`src/rtl/axis_arbiter.sv`:
```
// Round-robin AXI4-Stream arbiter: merges N_PORTS slave streams onto one master,
// holding ownership for a whole packet (until the tlast beat transfers).
module axis_arbiter #(
  parameter int N_PORTS    = 4,
  parameter int DATA_WIDTH = 32,
  parameter int ID_WIDTH   = 4,
  parameter int DEST_WIDTH = 4,
  parameter int USER_WIDTH = 16
) (
  input  logic                              aclk,
  input  logic                              areset,
  input  logic [N_PORTS*DATA_WIDTH-1:0]     s_tdata,
  input  logic [N_PORTS*(DATA_WIDTH/8)-1:0] s_tstrb,
  input  logic [N_PORTS*(DATA_WIDTH/8)-1:0] s_tkeep,
  input  logic [N_PORTS*ID_WIDTH-1:0]       s_tid,
  input  logic [N_PORTS*DEST_WIDTH-1:0]     s_tdest,
  input  logic [N_PORTS*USER_WIDTH-1:0]     s_tuser,
  input  logic [N_PORTS-1:0]                s_tlast,
  input  logic [N_PORTS-1:0]                s_tvalid,
  output logic [N_PORTS-1:0]                s_tready,
  output logic [DATA_WIDTH-1:0]             m_tdata,
  output logic [DATA_WIDTH/8-1:0]           m_tstrb,
  output logic [DATA_WIDTH/8-1:0]           m_tkeep,
  output logic [ID_WIDTH-1:0]               m_tid,
  output logic [DEST_WIDTH-1:0]             m_tdest,
  output logic [USER_WIDTH-1:0]             m_tuser,
  output logic                              m_tlast,
  output logic                              m_tvalid,
  input  logic                              m_tready,
  output logic [$clog2(N_PORTS)-1:0]        grant,
  output logic                              grant_valid
);

  localparam int KW = DATA_WIDTH / 8;
  localparam int GW = $clog2(N_PORTS);

  typedef enum logic {IDLE, LOCKED} state_t;

  state_t        state, state_next;
  logic [GW-1:0] grant_q, grant_next;
  logic [GW-1:0] last_q, last_next;
  logic [GW-1:0] winner, cand;
  logic          sel_valid, sel_last, locked, xfer;

  // Walk candidates from farthest to nearest so the nearest valid port after
  // last_q is the final assignment.
  always_comb begin
    winner = grant_q;
    cand   = '0;
    for (int unsigned i = N_PORTS; i > 0; i--) begin
      cand = GW'((32'(last_q) + i) % N_PORTS);
      if (s_tvalid[cand]) winner = cand;
    end
  end

  always_comb begin
    m_tdata   = '0;
    m_tstrb   = '0;
    m_tkeep   = '0;
    m_tid     = '0;
    m_tdest   = '0;
    m_tuser   = '0;
    sel_last  = 1'b0;
    sel_valid = 1'b0;
    for (int unsigned p = 0; p < N_PORTS; p++) begin
      if (grant_q == GW'(p)) begin
        m_tdata   = s_tdata[p*DATA_WIDTH +: DATA_WIDTH];
        m_tstrb   = s_tstrb[p*KW +: KW];
        m_tkeep   = s_tkeep[p*KW +: KW];
        m_tid     = s_tid[p*ID_WIDTH +: ID_WIDTH];
        m_tdest   = s_tdest[p*DEST_WIDTH +: DEST_WIDTH];
        m_tuser   = s_tuser[p*USER_WIDTH +: USER_WIDTH];
        sel_last  = s_tlast[p];
        sel_valid = s_tvalid[p];
      end
    end
  end

  // Handshake outputs are gated by areset so they read idle for the whole reset
  // cycle, including the one where the state register still says LOCKED.
  assign locked      = (state == LOCKED) && !areset;
  assign xfer        = locked && sel_valid && m_tready;
  assign m_tlast     = sel_last;
  assign m_tvalid    = locked && sel_valid;
  assign grant_valid = locked;
  assign grant       = areset ? '0 : grant_q;

  always_comb begin
    s_tready = '0;
    if (locked) s_tready[grant_q] = m_tready;
  end

  always_comb begin
    state_next = state;
    grant_next = grant_q;
    last_next  = last_q;
    case (state)
      IDLE: begin
        if (|s_tvalid) begin
          grant_next = winner;
          state_next = LOCKED;
        end
      end
      LOCKED: begin
        if (xfer && sel_last) begin
          last_next  = grant_q;
          state_next = IDLE;
        end
      end
      default: state_next = IDLE;
    endcase
  end

  always_ff @(posedge aclk) begin
    if (areset) begin
      state   <= IDLE;
      grant_q <= '0;
      last_q  <= GW'(N_PORTS - 1);
    end else begin
      state   <= state_next;
      grant_q <= grant_next;
      last_q  <= last_next;
    end
  end

endmodule

```
`config.mk`:
```
export PLATFORM = asap7
export DESIGN_NAME = axis_arbiter
export DESIGN_NICKNAME = d
export VERILOG_FILES = /design/src/rtl/axis_arbiter.sv
export SDC_FILE = /design/constraint.sdc
export NUM_CORES = 1
export LEC_CHECK = 0
export ABC_AREA = 1
export BUFFER_PORTS_ARGS = -buffer_cell BUFx2_ASAP7_75t_R
export CORE_MARGIN = 1.5
export CORE_UTILIZATION = 32
export CORNER = TC
export DETAILED_ROUTE_END_ITERATION = 10
export GPL_ROUTABILITY_DRIVEN = 0
export PLACE_DENSITY = 0.81
export SLEW_MARGIN = 20
export SYNTH_ARGS = -nofsm -noshare
export SYNTH_HDL_FRONTEND = slang
export SYNTH_SLANG_ARGS = --single-unit
```
`constraint.sdc`:
```
# times in ps, capacitances in fF
create_clock -name aclk -period 270 [get_ports aclk]
set_input_delay 40.5 -clock aclk [delete_from_list [all_inputs] [get_ports aclk]]
set_output_delay 40.5 -clock aclk [all_outputs]
set_load 3 [all_outputs]
```
==> results.py, run 1 <==
metrics = {
    "status": {
        "status": "finished with violations",
        "violations": "negative setup slack",
    },
    "clock_network": {
        "cts.sinks": 5,
        "cts.hold.buffers_added": 0,
        "cts-root-buf": "BUFx2",
        "clk_latency_ps": 36,
        "cts.clk_slew.worst_paths_ps": 12,
        "h-tree-depth": 1,
        "cts_buffers": 3,
        "cts_tree": "built",
        "cts_max_path_buffers": 2,
    },
    "yosys": {
        "synth_area_um2": 33.6,
        "syn_inst": 290,
        "yosys.area.top_type": "AO22x1",
        "yosys_warnings": 1,
        "yosysSeqAreaShare_pct": 4.33,
        "syn-num-nets": 557,
        "syn_avg_cell_area_um2": 0.116,
        "ys_ff_latch": 5,
        "synth_top_area_share_pct": 25.0,
        "synth.area.top_cells": "AO22x1 (25%), OA22x2 (22%), AO21x1 (14%), BUFx2 (6.7%), AO221x1 (5.6%)",
        "ys_types": 27,
    },
    "timing": {
        "fin_crit_sh_pct": 112,
        "drv_slew": 0,
        "fmax_mhz": 3310,
        "finalHoldViolCount": 0,
        "rsz0062_at_grt": "true",
        "setup-violations-final": 71,
        "worst_pin_slew_ps": 60.8,
        "max_slew_margin_pct": 81.0,
        "setup_ws_ps": -32.3,
        "clock_skew_ps": 1.36,
        "period_minus_slack_ps": 302,
    },
    "place": {
        "hpwl_mm": 1.77,
        "io_buffers": 339,
        "place_inst": 694,
    },
    "route": {
        "wl_mm": 2.27,
        "drt_iter0_markers": 90,
        "drtPass1Iterations": 3,
        "vias_per_cell": 7.60,
        "drtAntennaViolNets": 0,
        "wl_m4_um": 394,
        "wl_per_cell_um": 3.13,
        "wl_m3_mm": 1.02,
        "drc": 0,
        "wl_m2_um": 596,
        "vias": 5506,
    },
    "run": {
        "cap_violations": 0,
    },
    "power": {
        "p_int_w": 0.000370,
        "p_leak_nw": 70.6,
        "pwr-share-clk_pct": 3.9,
        "total_power_w": 0.000610,
        "swShare_pct": 39.3,
        "p_sw_w": 0.000240,
        "combPwrFrac_pct": 91.8,
        "vdd_drop_max_mv": 3.57,
        "p_per_area_nw_per_um2": 8690,
        "p_seq_share_pct": 4.3,
    },
    "global_routing": {
        "grt_pass1_vias": 5179,
        "grt.total_usage_pct": 13.9,
        "grt.overflow.total": 0,
        "grt_pass1_wl_mm": 3.08,
        "grt_max_degree": 52,
    },
    "setup_path": {
        "worstSetupStartpointType": "register",
        "cp.required_ps": 230,
        "worst-path-max-fanout": 25,
        "endpoint_kind": "primary output",
        "crit_chain": "BUFx6f, NOR2x2, BUFx10, AO21x1, OA22x2, BUFx2",
        "arrival_ps": 262,
        "crit_type": "reg2out",
        "slowest_stage": "DFFHQNx2",
        "slowest_delay_ps": 61,
    },
    "floorplanning": {
        "rows": 37,
        "start_util_pct": 33.0,
        "die_w_um": 13.3,
        "io_pins": 340,
        "dieHeight_um": 13.3,
        "die_area_um2": 176,
        "core-area_um2": 102,
    },
    "finish": {
        "nFillCells": 505,
        "area_delta_synth_final_pct": 109,
        "final_cells": 724,
        "n_antenna_cell": 0,
        "nets": 918,
        "drive_above_1_share_pct": 76.2,
        "fin_util_pct": 68.9,
    },
    "hold_path": {
        "min_path_type": "in2reg",
    },
}
## registers in the layout (all words and copies together), names as in the netlist
register / flops
grant_q: 2
state: 1
last_q: 2
## timing repair
| action | CTS | global route |
|---|---|---|
| gates resized for setup | 102 | 91 |
| cloned | 10 | 2 |
| endpoints found under the setup margin | 67 | 72 |
| endpoints found under the hold margin | 0 | 0 |
| pin swaps | 14 | 16 |
| setup buffers | 12 | 3 |
## layout make-up
| class | count | area [µm²] | share of cell area, % |
|---|---|---|---|
| inverters | 12 | 0.700 | 0.997 |
| clock buffers | 4 | 0.292 | 0.415 |
| multi-input cells | 238 | 29.3 | 41.7 |
| flip-flops and latches | 5 | 1.47 | 2.10 |
| well taps | 74 | 2.16 | 3.07 |
| repair buffers | 391 | 36.3 | 51.7 |
## Yosys cell counts
library cell,count
INVx3,1
AO22x1,64
NAND2x1,4
BUFx3,2
NOR2x1,8
OA21x2,2
INVx2,2
INVx4,2
AOI21x1,10
INVx1,7
OAI21x1,9
NAND3x2,1
AND3x1,5
NOR2x2,2
OA22x2,51
BUFx6f,3
BUFx2,31
AO221x1,13
DFFHQNx1,5
AO21x1,53
XNOR2x2,1
OR2x2,3
OR4x1,1
NAND2x2,3
XOR2x2,2
AOI22x1,1
AND2x2,4
## path summary, 6_finish.rpt
| kind | from | to | slack, ps | cells past startpoint |
|---|---|---|---|---|
| max | grant_q[1] | m_tdata[31] | -32 | 6 |
| min | areset | last_q[0] | 40 | 3 |
| max reg2reg | grant_q[1] | last_q[1] | -8 | 10 |
| min reg2reg | state | grant_q[0] | 79 | 3 |
## per-stage QoR
stage / hold WS, ps / worst slack (ps) / instance area (µm²) / setup TNS [ps]
after floorplan: 56.9 / -2.90 / 33.7 / -87.1
final: 39.8 / -32.3 / 70.2 / -1750
after CTS: 39.4 / -28.8 / 66.5 / -1627
after global routing: 39.4 / -38.6 / 70.2 / -2257
after global placement: 77.6 / -1.39 / 60.7 / -1.39
after detailed placement: 79.4 / -4.79 / 60.7 / -4.79
## kinds of logic (layout without fill, tap and decap cells)
logic type / count (synthesis) / after routing / synth area share, %
AOI/OAI and AO/OA: 203 / 203 / 74.1
xor gates and xnor gates: 3 / 3 / 1.43
buffers and inverters: 48 / 407 / 10.5
DFF: 5 / 5 / 4.33
and+or+nand+nor: 31 / 32 / 9.58
## worst max-delay path: cells and delay by family (launching register included)
kind | cells | cell delay [ps]
AO/OA/AOI/OAI | 2 | 50
buffers and inverters | 3 | 86
AND/OR/NAND/NOR | 1 | 23
flip-flops | 1 | 61
## power by group through the flow
stage / Combinational (W) / Clock, W / Sequential, W
2_1_floorplan: 0.000252 / 0 / 0.0000268
3_3_place_gp: 0.000416 / 0 / 0.0000274
3_5_place_dp: 0.000420 / 0 / 0.0000275
4_1_cts: 0.000499 / 0.0000241 / 0.0000260
5_1_grt: 0.000575 / 0.0000257 / 0.0000261
6_report: 0.000560 / 0.0000240 / 0.0000260
## cell usage in the layout, fill, tap and decap left out, types with 4 or more instances in the layout
master and n:
AO21x1 53, AO22x2 23, BUFx6f 63, BUFx2 278, BUFx12f 11, AO221x1 13, INVx1 7, BUFx4f 6
BUFx3 35, DFFHQNx1 4, OA22x2 51, NAND2x1 4, AO22x1 41, AOI21x1 10, OAI21x1 9, AND3x1 5
NOR2x1 7
## per-layer routing
layer | GRT usage, % | vias up
M4 | 8.72 | 225
M2 | 24.5 | 2696
M7 | 0 | -
M3 | 26.5 | 685
M1 | - | 1894
M5 | 9.21 | 6
M6 | 0 | 0
Power figures use the tool's default switching activity.
==> run 2, diff against run 1 <==
Settings changed: CORE_UTILIZATION 32 to 35, PLACE_DENSITY 0.81 to 0.84.
Clock period 270 ps to 280 ps, I/O delays scaled along.
==> run 2 against run 1 <==
  * The run still ends with negative setup slack unresolved
  * Clock power about the same
  * Critical path depth did not move
  * Sequential power is 2% lower
  * Cell area down 6.5%
  * Final cell count fell by 3.5%
  * Combinational power shrank 14%
  * Sequential share of layout area grew 0.12 points
  * First-iteration DRC count rose by 49%
  * Hold slack improved by 1.8 ps
  * Utilization is 2.2 points higher
  * Global-route usage up 0.16 points
  * Critical endpoint is now m_tstrb[1]
==> results.py, run 2 (same netlist as run 1, synthesis figures left out) <==
metrics = {
    "status": {
        "status": "finished with violations",
        "violations": "negative setup slack",
    },
    "setup_path": {
        "crit_type": "reg2out",
        "worst-path-buf-inv": 3,
        "crit_top_cell": "BUFx6f",
        "cp.required_ps": 238,
        "slowest_stage": "DFFHQNx1",
        "critPathTopFamily": "buffers and inverters",
        "worstSetupStartpointType": "register",
        "worst-path-max-fanout": 21,
        "r2r-start": "grant_q[1]",
        "endpoint_kind": "primary output",
        "crit_chain": "BUFx3, NOR2x2, BUFx6f, AO21x1, OA22x2, BUFx6f",
        "cp-startpoint": "grant_q[1]",
        "arrival_ps": 260,
        "slowest_delay_ps": 64,
    },
    "global_routing": {
        "busiest_layer": "M2",
        "grt_max_degree": 37,
        "grt.m4_usage_pct": 7.93,
        "grt.overflow.total": 0,
        "m3_usage_pct": 26.1,
        "grt.total_usage_pct": 14.1,
        "grt_pass1_vias": 5012,
        "grtUsagem2_pct": 26.4,
        "grt_pass1_wl_mm": 2.92,
    },
    "hold_path": {
        "hp-start": "areset",
        "min_path_type": "in2reg",
    },
    "floorplanning": {
        "dieHeight_um": 12.8,
        "die_area_um2": 164,
        "die_w_um": 12.8,
        "io_pins": 340,
        "rows": 35,
        "core-area_um2": 92.4,
        "start_util_pct": 36.4,
    },
    "timing": {
        "clock_skew_ps": 1.45,
        "rsz0062_at_grt": "true",
        "setup-violations-final": 66,
        "setup_ws_ps": -22.3,
        "drv_slew": 0,
        "fin_crit_sh_pct": 108,
        "fmax_mhz": 3310,
        "finalHoldViolCount": 0,
        "worst_pin_slew_ps": 94.6,
        "period_minus_slack_ps": 302,
        "max_slew_margin_pct": 70.4,
    },
    "finish": {
        "final_common_cell": "BUFx2",
        "nFillCells": 462,
        "nets": 897,
        "area_delta_synth_final_pct": 95.1,
        "drive_above_1_share_pct": 74.2,
        "largestRegisters": "grant_q x2, last_q x2, state x1",
        "final_cell_mix": "BUFx2 (280), AO21x1 (53), BUFx6f (52)",
        "n_antenna_cell": 0,
        "finalInstanceArea_um2": 65.6,
        "fin_util_pct": 71.0,
    },
    "clock_network": {
        "cts_max_path_buffers": 2,
        "cts.clk_slew.worst_paths_ps": 13,
        "h-tree-depth": 1,
        "cts-root-buf": "BUFx2",
        "cts_tree": "built",
        "cts_buffers": 3,
        "clk_latency_ps": 37,
        "cts.sinks": 5,
    },
    "power": {
        "p_per_area_nw_per_um2": 8130,
        "vdd_drop_max_mv": 2.56,
        "total_power_w": 0.000534,
        "p_leak_nw": 61.8,
    },
    "route": {
        "drtAntennaViolNets": 0,
        "drtPass1Iterations": 4,
        "vias_per_cell": 7.53,
        "wl_mm": 2.09,
        "drc": 0,
        "drt_iter0_markers": 134,
        "wl_per_cell_um": 2.99,
        "vias": 5265,
    },
    "place": {
        "dpl_cell_area_um2": 59.6,
        "hpwl_mm": 1.69,
        "io_buffers": 339,
    },
    "run": {
        "cap_violations": 0,
    },
}
run 2: cell types whose count changed in the layout (fill, tap and decap cells not counted), sizes merged:
cell	change
AND2	-1
BUF	-20
run 2: cell type report:
class | count | area, µm² | area share, %
timing repair buffer | 371 | 32.2 | 49.1
multi-input combinational | 237 | 28.9 | 44.1
tap | 70 | 2.04 | 3.11
sequential | 5 | 1.46 | 2.22
inverter | 12 | 0.700 | 1.07
clock buffer | 4 | 0.292 | 0.444
run 2: worst register-to-register path, stage by stage (launching register included):
cell and delay (ps):
DFFHQNx1 64, BUFx3 27, NOR2x2 20, INVx4 24, BUFx3 24, NOR2x1 11, AOI21x1 17, BUFx3 23
NAND3x2 15, OR2x2 29, NAND2x2 10
run 2: per-stage QoR:
| stage | hold slack, ps | setup slack [ps] | TNS (ps) | std cells |
|---|---|---|---|---|
| after floorplan | 58.4 | 3.62 | 0 | 290 |
| after global placement | 78.1 | 12.1 | 0 | 682 |
| after detailed placement | 78.4 | 6.45 | 0 | 682 |
| after CTS | 40.6 | -23.3 | -1135 | 695 |
| after global routing | 40.1 | -32.4 | -1796 | 699 |
| final | 41.6 | -22.3 | -1116 | 699 |
run 2: what timing repair did:
action | in CTS | in global routing
hold buffers | 0 | 0
setup buffers | 7 | 4
endpoints found under the setup margin | 66 | 68
gates cloned | 2 | 0
resized for setup | 83 | 61
pin swaps | 4 | 10
run 2: power by group:
part           switching (W)  leakage, nW  internal, W
Clock             0.00000965        0.273    0.0000143
Combinational       0.000204         60.5     0.000280
Sequential        0.00000212         1.11    0.0000234
run 2: layer usage:
layer | part of all wire [%] | wire length (µm)
M5 | 12 | 252
M7 | 0 | 0
M3 | 44 | 910
M6 | 0 | 0
M4 | 18 | 369
M2 | 27 | 557
run 2: worst paths after layout:
path / to / slack (ps) / cells past startpoint
setup / recovery: m_tstrb[1] / -22 / 6
hold / removal: last_q[1] / 42 / 3
setup reg to reg: last_q[0] / 3 / 10
hold reg to reg: grant_q[0] / 78 / 3
==> run 3, diff against run 2 <==
--- a/constraint.sdc
+++ b/constraint.sdc
@@ -4,2 +4,2 @@
 set_output_delay 42 -clock aclk [all_outputs]
-set_load 3 [all_outputs]
+set_load 5 [all_outputs]
==> run 3 against run 2 <==
  * The flow still finishes with violations (negative setup slack)
  * Register-to-register slack better by 16 ps
  * Clock power down 4%
  * Via count is 4.3% lower
  * Final cell count is 1.4% lower
  * First-iteration DRC count is 9.7% lower
  * Routed wire length fell by 6.9%
  * Clock-buffer cell count unchanged
  * Die area stayed put
  * Critical endpoint is now m_tdata[22]
==> results.py, run 3 (same netlist as run 1, synthesis figures left out) <==
metrics = {
    "finish": {
        "largestRegisters": "grant_q x2, last_q x2, state x1",
        "nets": 887,
        "area_delta_synth_final_pct": 87.6,
        "drive_above_1_share_pct": 71.6,
        "final_common_cell": "BUFx2",
        "fin_util_pct": 68.3,
        "finalInstanceArea_um2": 63.1,
        "n_antenna_cell": 0,
        "nFillCells": 470,
        "final_cell_mix": "BUFx2 (287), AO22x1 (61), AO21x1 (53)",
    },
    "power": {
        "p_per_area_nw_per_um2": 8630,
        "total_power_w": 0.000544,
        "vdd_drop_max_mv": 2.76,
        "p_leak_nw": 55.9,
    },
    "timing": {
        "max_slew_margin_pct": 73.5,
        "fin_crit_sh_pct": 110,
        "fmax_mhz": 3230,
        "finalHoldViolCount": 0,
        "drv_slew": 0,
        "rsz0062_at_grt": "true",
        "setup-violations-final": 64,
        "clock_skew_ps": 1.59,
        "setup_ws_ps": -29.2,
        "whs_ps": 42.8,
        "period_minus_slack_ps": 309,
        "worst_pin_slew_ps": 84.9,
    },
    "hold_path": {
        "hp-start": "areset",
        "min_path_type": "in2reg",
    },
    "run": {
        "cap_violations": 0,
    },
    "clock_network": {
        "cts.sinks": 5,
        "cts_buffers": 3,
        "cts.clk_slew.worst_paths_ps": 13,
        "cts_tree": "built",
        "cts-root-buf": "BUFx2",
        "clk_latency_ps": 35,
        "cts_max_path_buffers": 2,
        "h-tree-depth": 1,
    },
    "route": {
        "drc": 0,
        "drtPass1Iterations": 4,
        "wl_per_cell_um": 2.82,
        "wl_mm": 1.94,
        "drtAntennaViolNets": 0,
        "wl_m2_um": 513,
        "drt_iter0_markers": 121,
        "vias_per_cell": 7.31,
        "wl_m3_um": 795,
        "wl_m4_um": 365,
        "vias": 5038,
        "highest_layer": "M5",
    },
    "floorplanning": {
        "io_pins": 340,
        "core-area_um2": 92.4,
        "dieHeight_um": 12.8,
        "rows": 35,
        "die_area_um2": 164,
        "start_util_pct": 36.4,
        "die_w_um": 12.8,
    },
    "setup_path": {
        "slowest_delay_ps": 72,
        "cp-startpoint": "grant_q[1]",
        "worst-path-buf-inv": 3,
        "worstSetupStartpointType": "register",
        "crit_type": "reg2out",
        "r2r-start": "grant_q[1]",
        "slowest_stage": "DFFHQNx2",
        "cp.required_ps": 238,
        "worst-path-max-fanout": 32,
        "arrival_ps": 267,
        "crit_chain": "INVx2, NOR2x2, BUFx12f, AO22x2, AO221x1, BUFx3",
        "critPathTopFamily": "flip-flops",
        "endpoint_kind": "primary output",
    },
    "global_routing": {
        "grt.total_usage_pct": 13.4,
        "grt_pass1_wl_mm": 2.82,
        "grt.overflow.total": 0,
        "grt_max_degree": 34,
        "grt_pass1_vias": 4944,
    },
    "status": {
        "status": "finished with violations",
        "violations": "negative setup slack",
    },
    "place": {
        "place_ws_ps": 6.48,
        "io_buffers": 339,
        "hpwl_mm": 1.67,
        "dpl_cell_area_um2": 60.0,
    },
}
[run 3: cell count changes in the layout (fill, tap and decap cells not counted), moves of 5 or more]
cell | previous run | this run
AO22x1 | 47 | 61
AO22x2 | 17 | 3
BUFx2 | 280 | 287
BUFx3 | 38 | 33
BUFx4f | 1 | 21
BUFx6f | 52 | 20
[run 3: cell type report]
type                            count  area, µm²  area share [%]
Multi-Input combinational cell    237       28.7            45.6
Tap cell                           70       2.04            3.24
Clock buffer                        4      0.292           0.462
Inverter                           12      0.671            1.06
Timing Repair Buffer              361       29.9            47.4
Sequential cell                     5       1.47            2.33
[run 3: report_power, final]
part,internal [W],switching (W)
combinational,0.000255,0.000241
clock,0.0000143,0.00000867
sequential,0.0000236,0.00000224
[run 3: metrics by stage]
step	std cells	setup TNS (ps)
final	689	-1235
after global routing	689	-1738
after CTS	688	-1164
after detailed placement	683	0
after global placement	683	0
after floorplan	290	0
[run 3: worst paths after layout]
path,cells after the start,end,slack [ps]
worst max-delay path,6,m_tdata[22],-29
worst min-delay path,3,last_q[0],43
worst max register to register,9,last_q[1],19
worst min register to register,3,grant_q[0],78
[run 3: repair_timing]
action / 4_1_cts / 5_1_grt
hold buffers: 0 / 0
setup buffers: 1 / 1
pin swaps: 1 / 3
endpoints found under the setup margin: 66 / 67
gates resized for setup: 73 / 35
[run 3: worst reg2reg max path, stage by stage (launching register included)]
cell      delay, ps
DFFHQNx2         72
INVx2            22
NOR2x2           18
BUFx12f          24
AOI21x1          23
AOI21x1          14
BUFx3            22
NAND3x2          20
AOI21x1          18
NAND2x2          16
[run 3: metal layers]
| layer | up-vias | GRT usage, % |
|---|---|---|
| M7 | - | 0 |
| M6 | 0 | 0 |
| M5 | 0 | 9.45 |
| M4 | 223 | 7.93 |
| M3 | 583 | 24.6 |
| M2 | 2401 | 24.6 |
| M1 | 1831 | - |
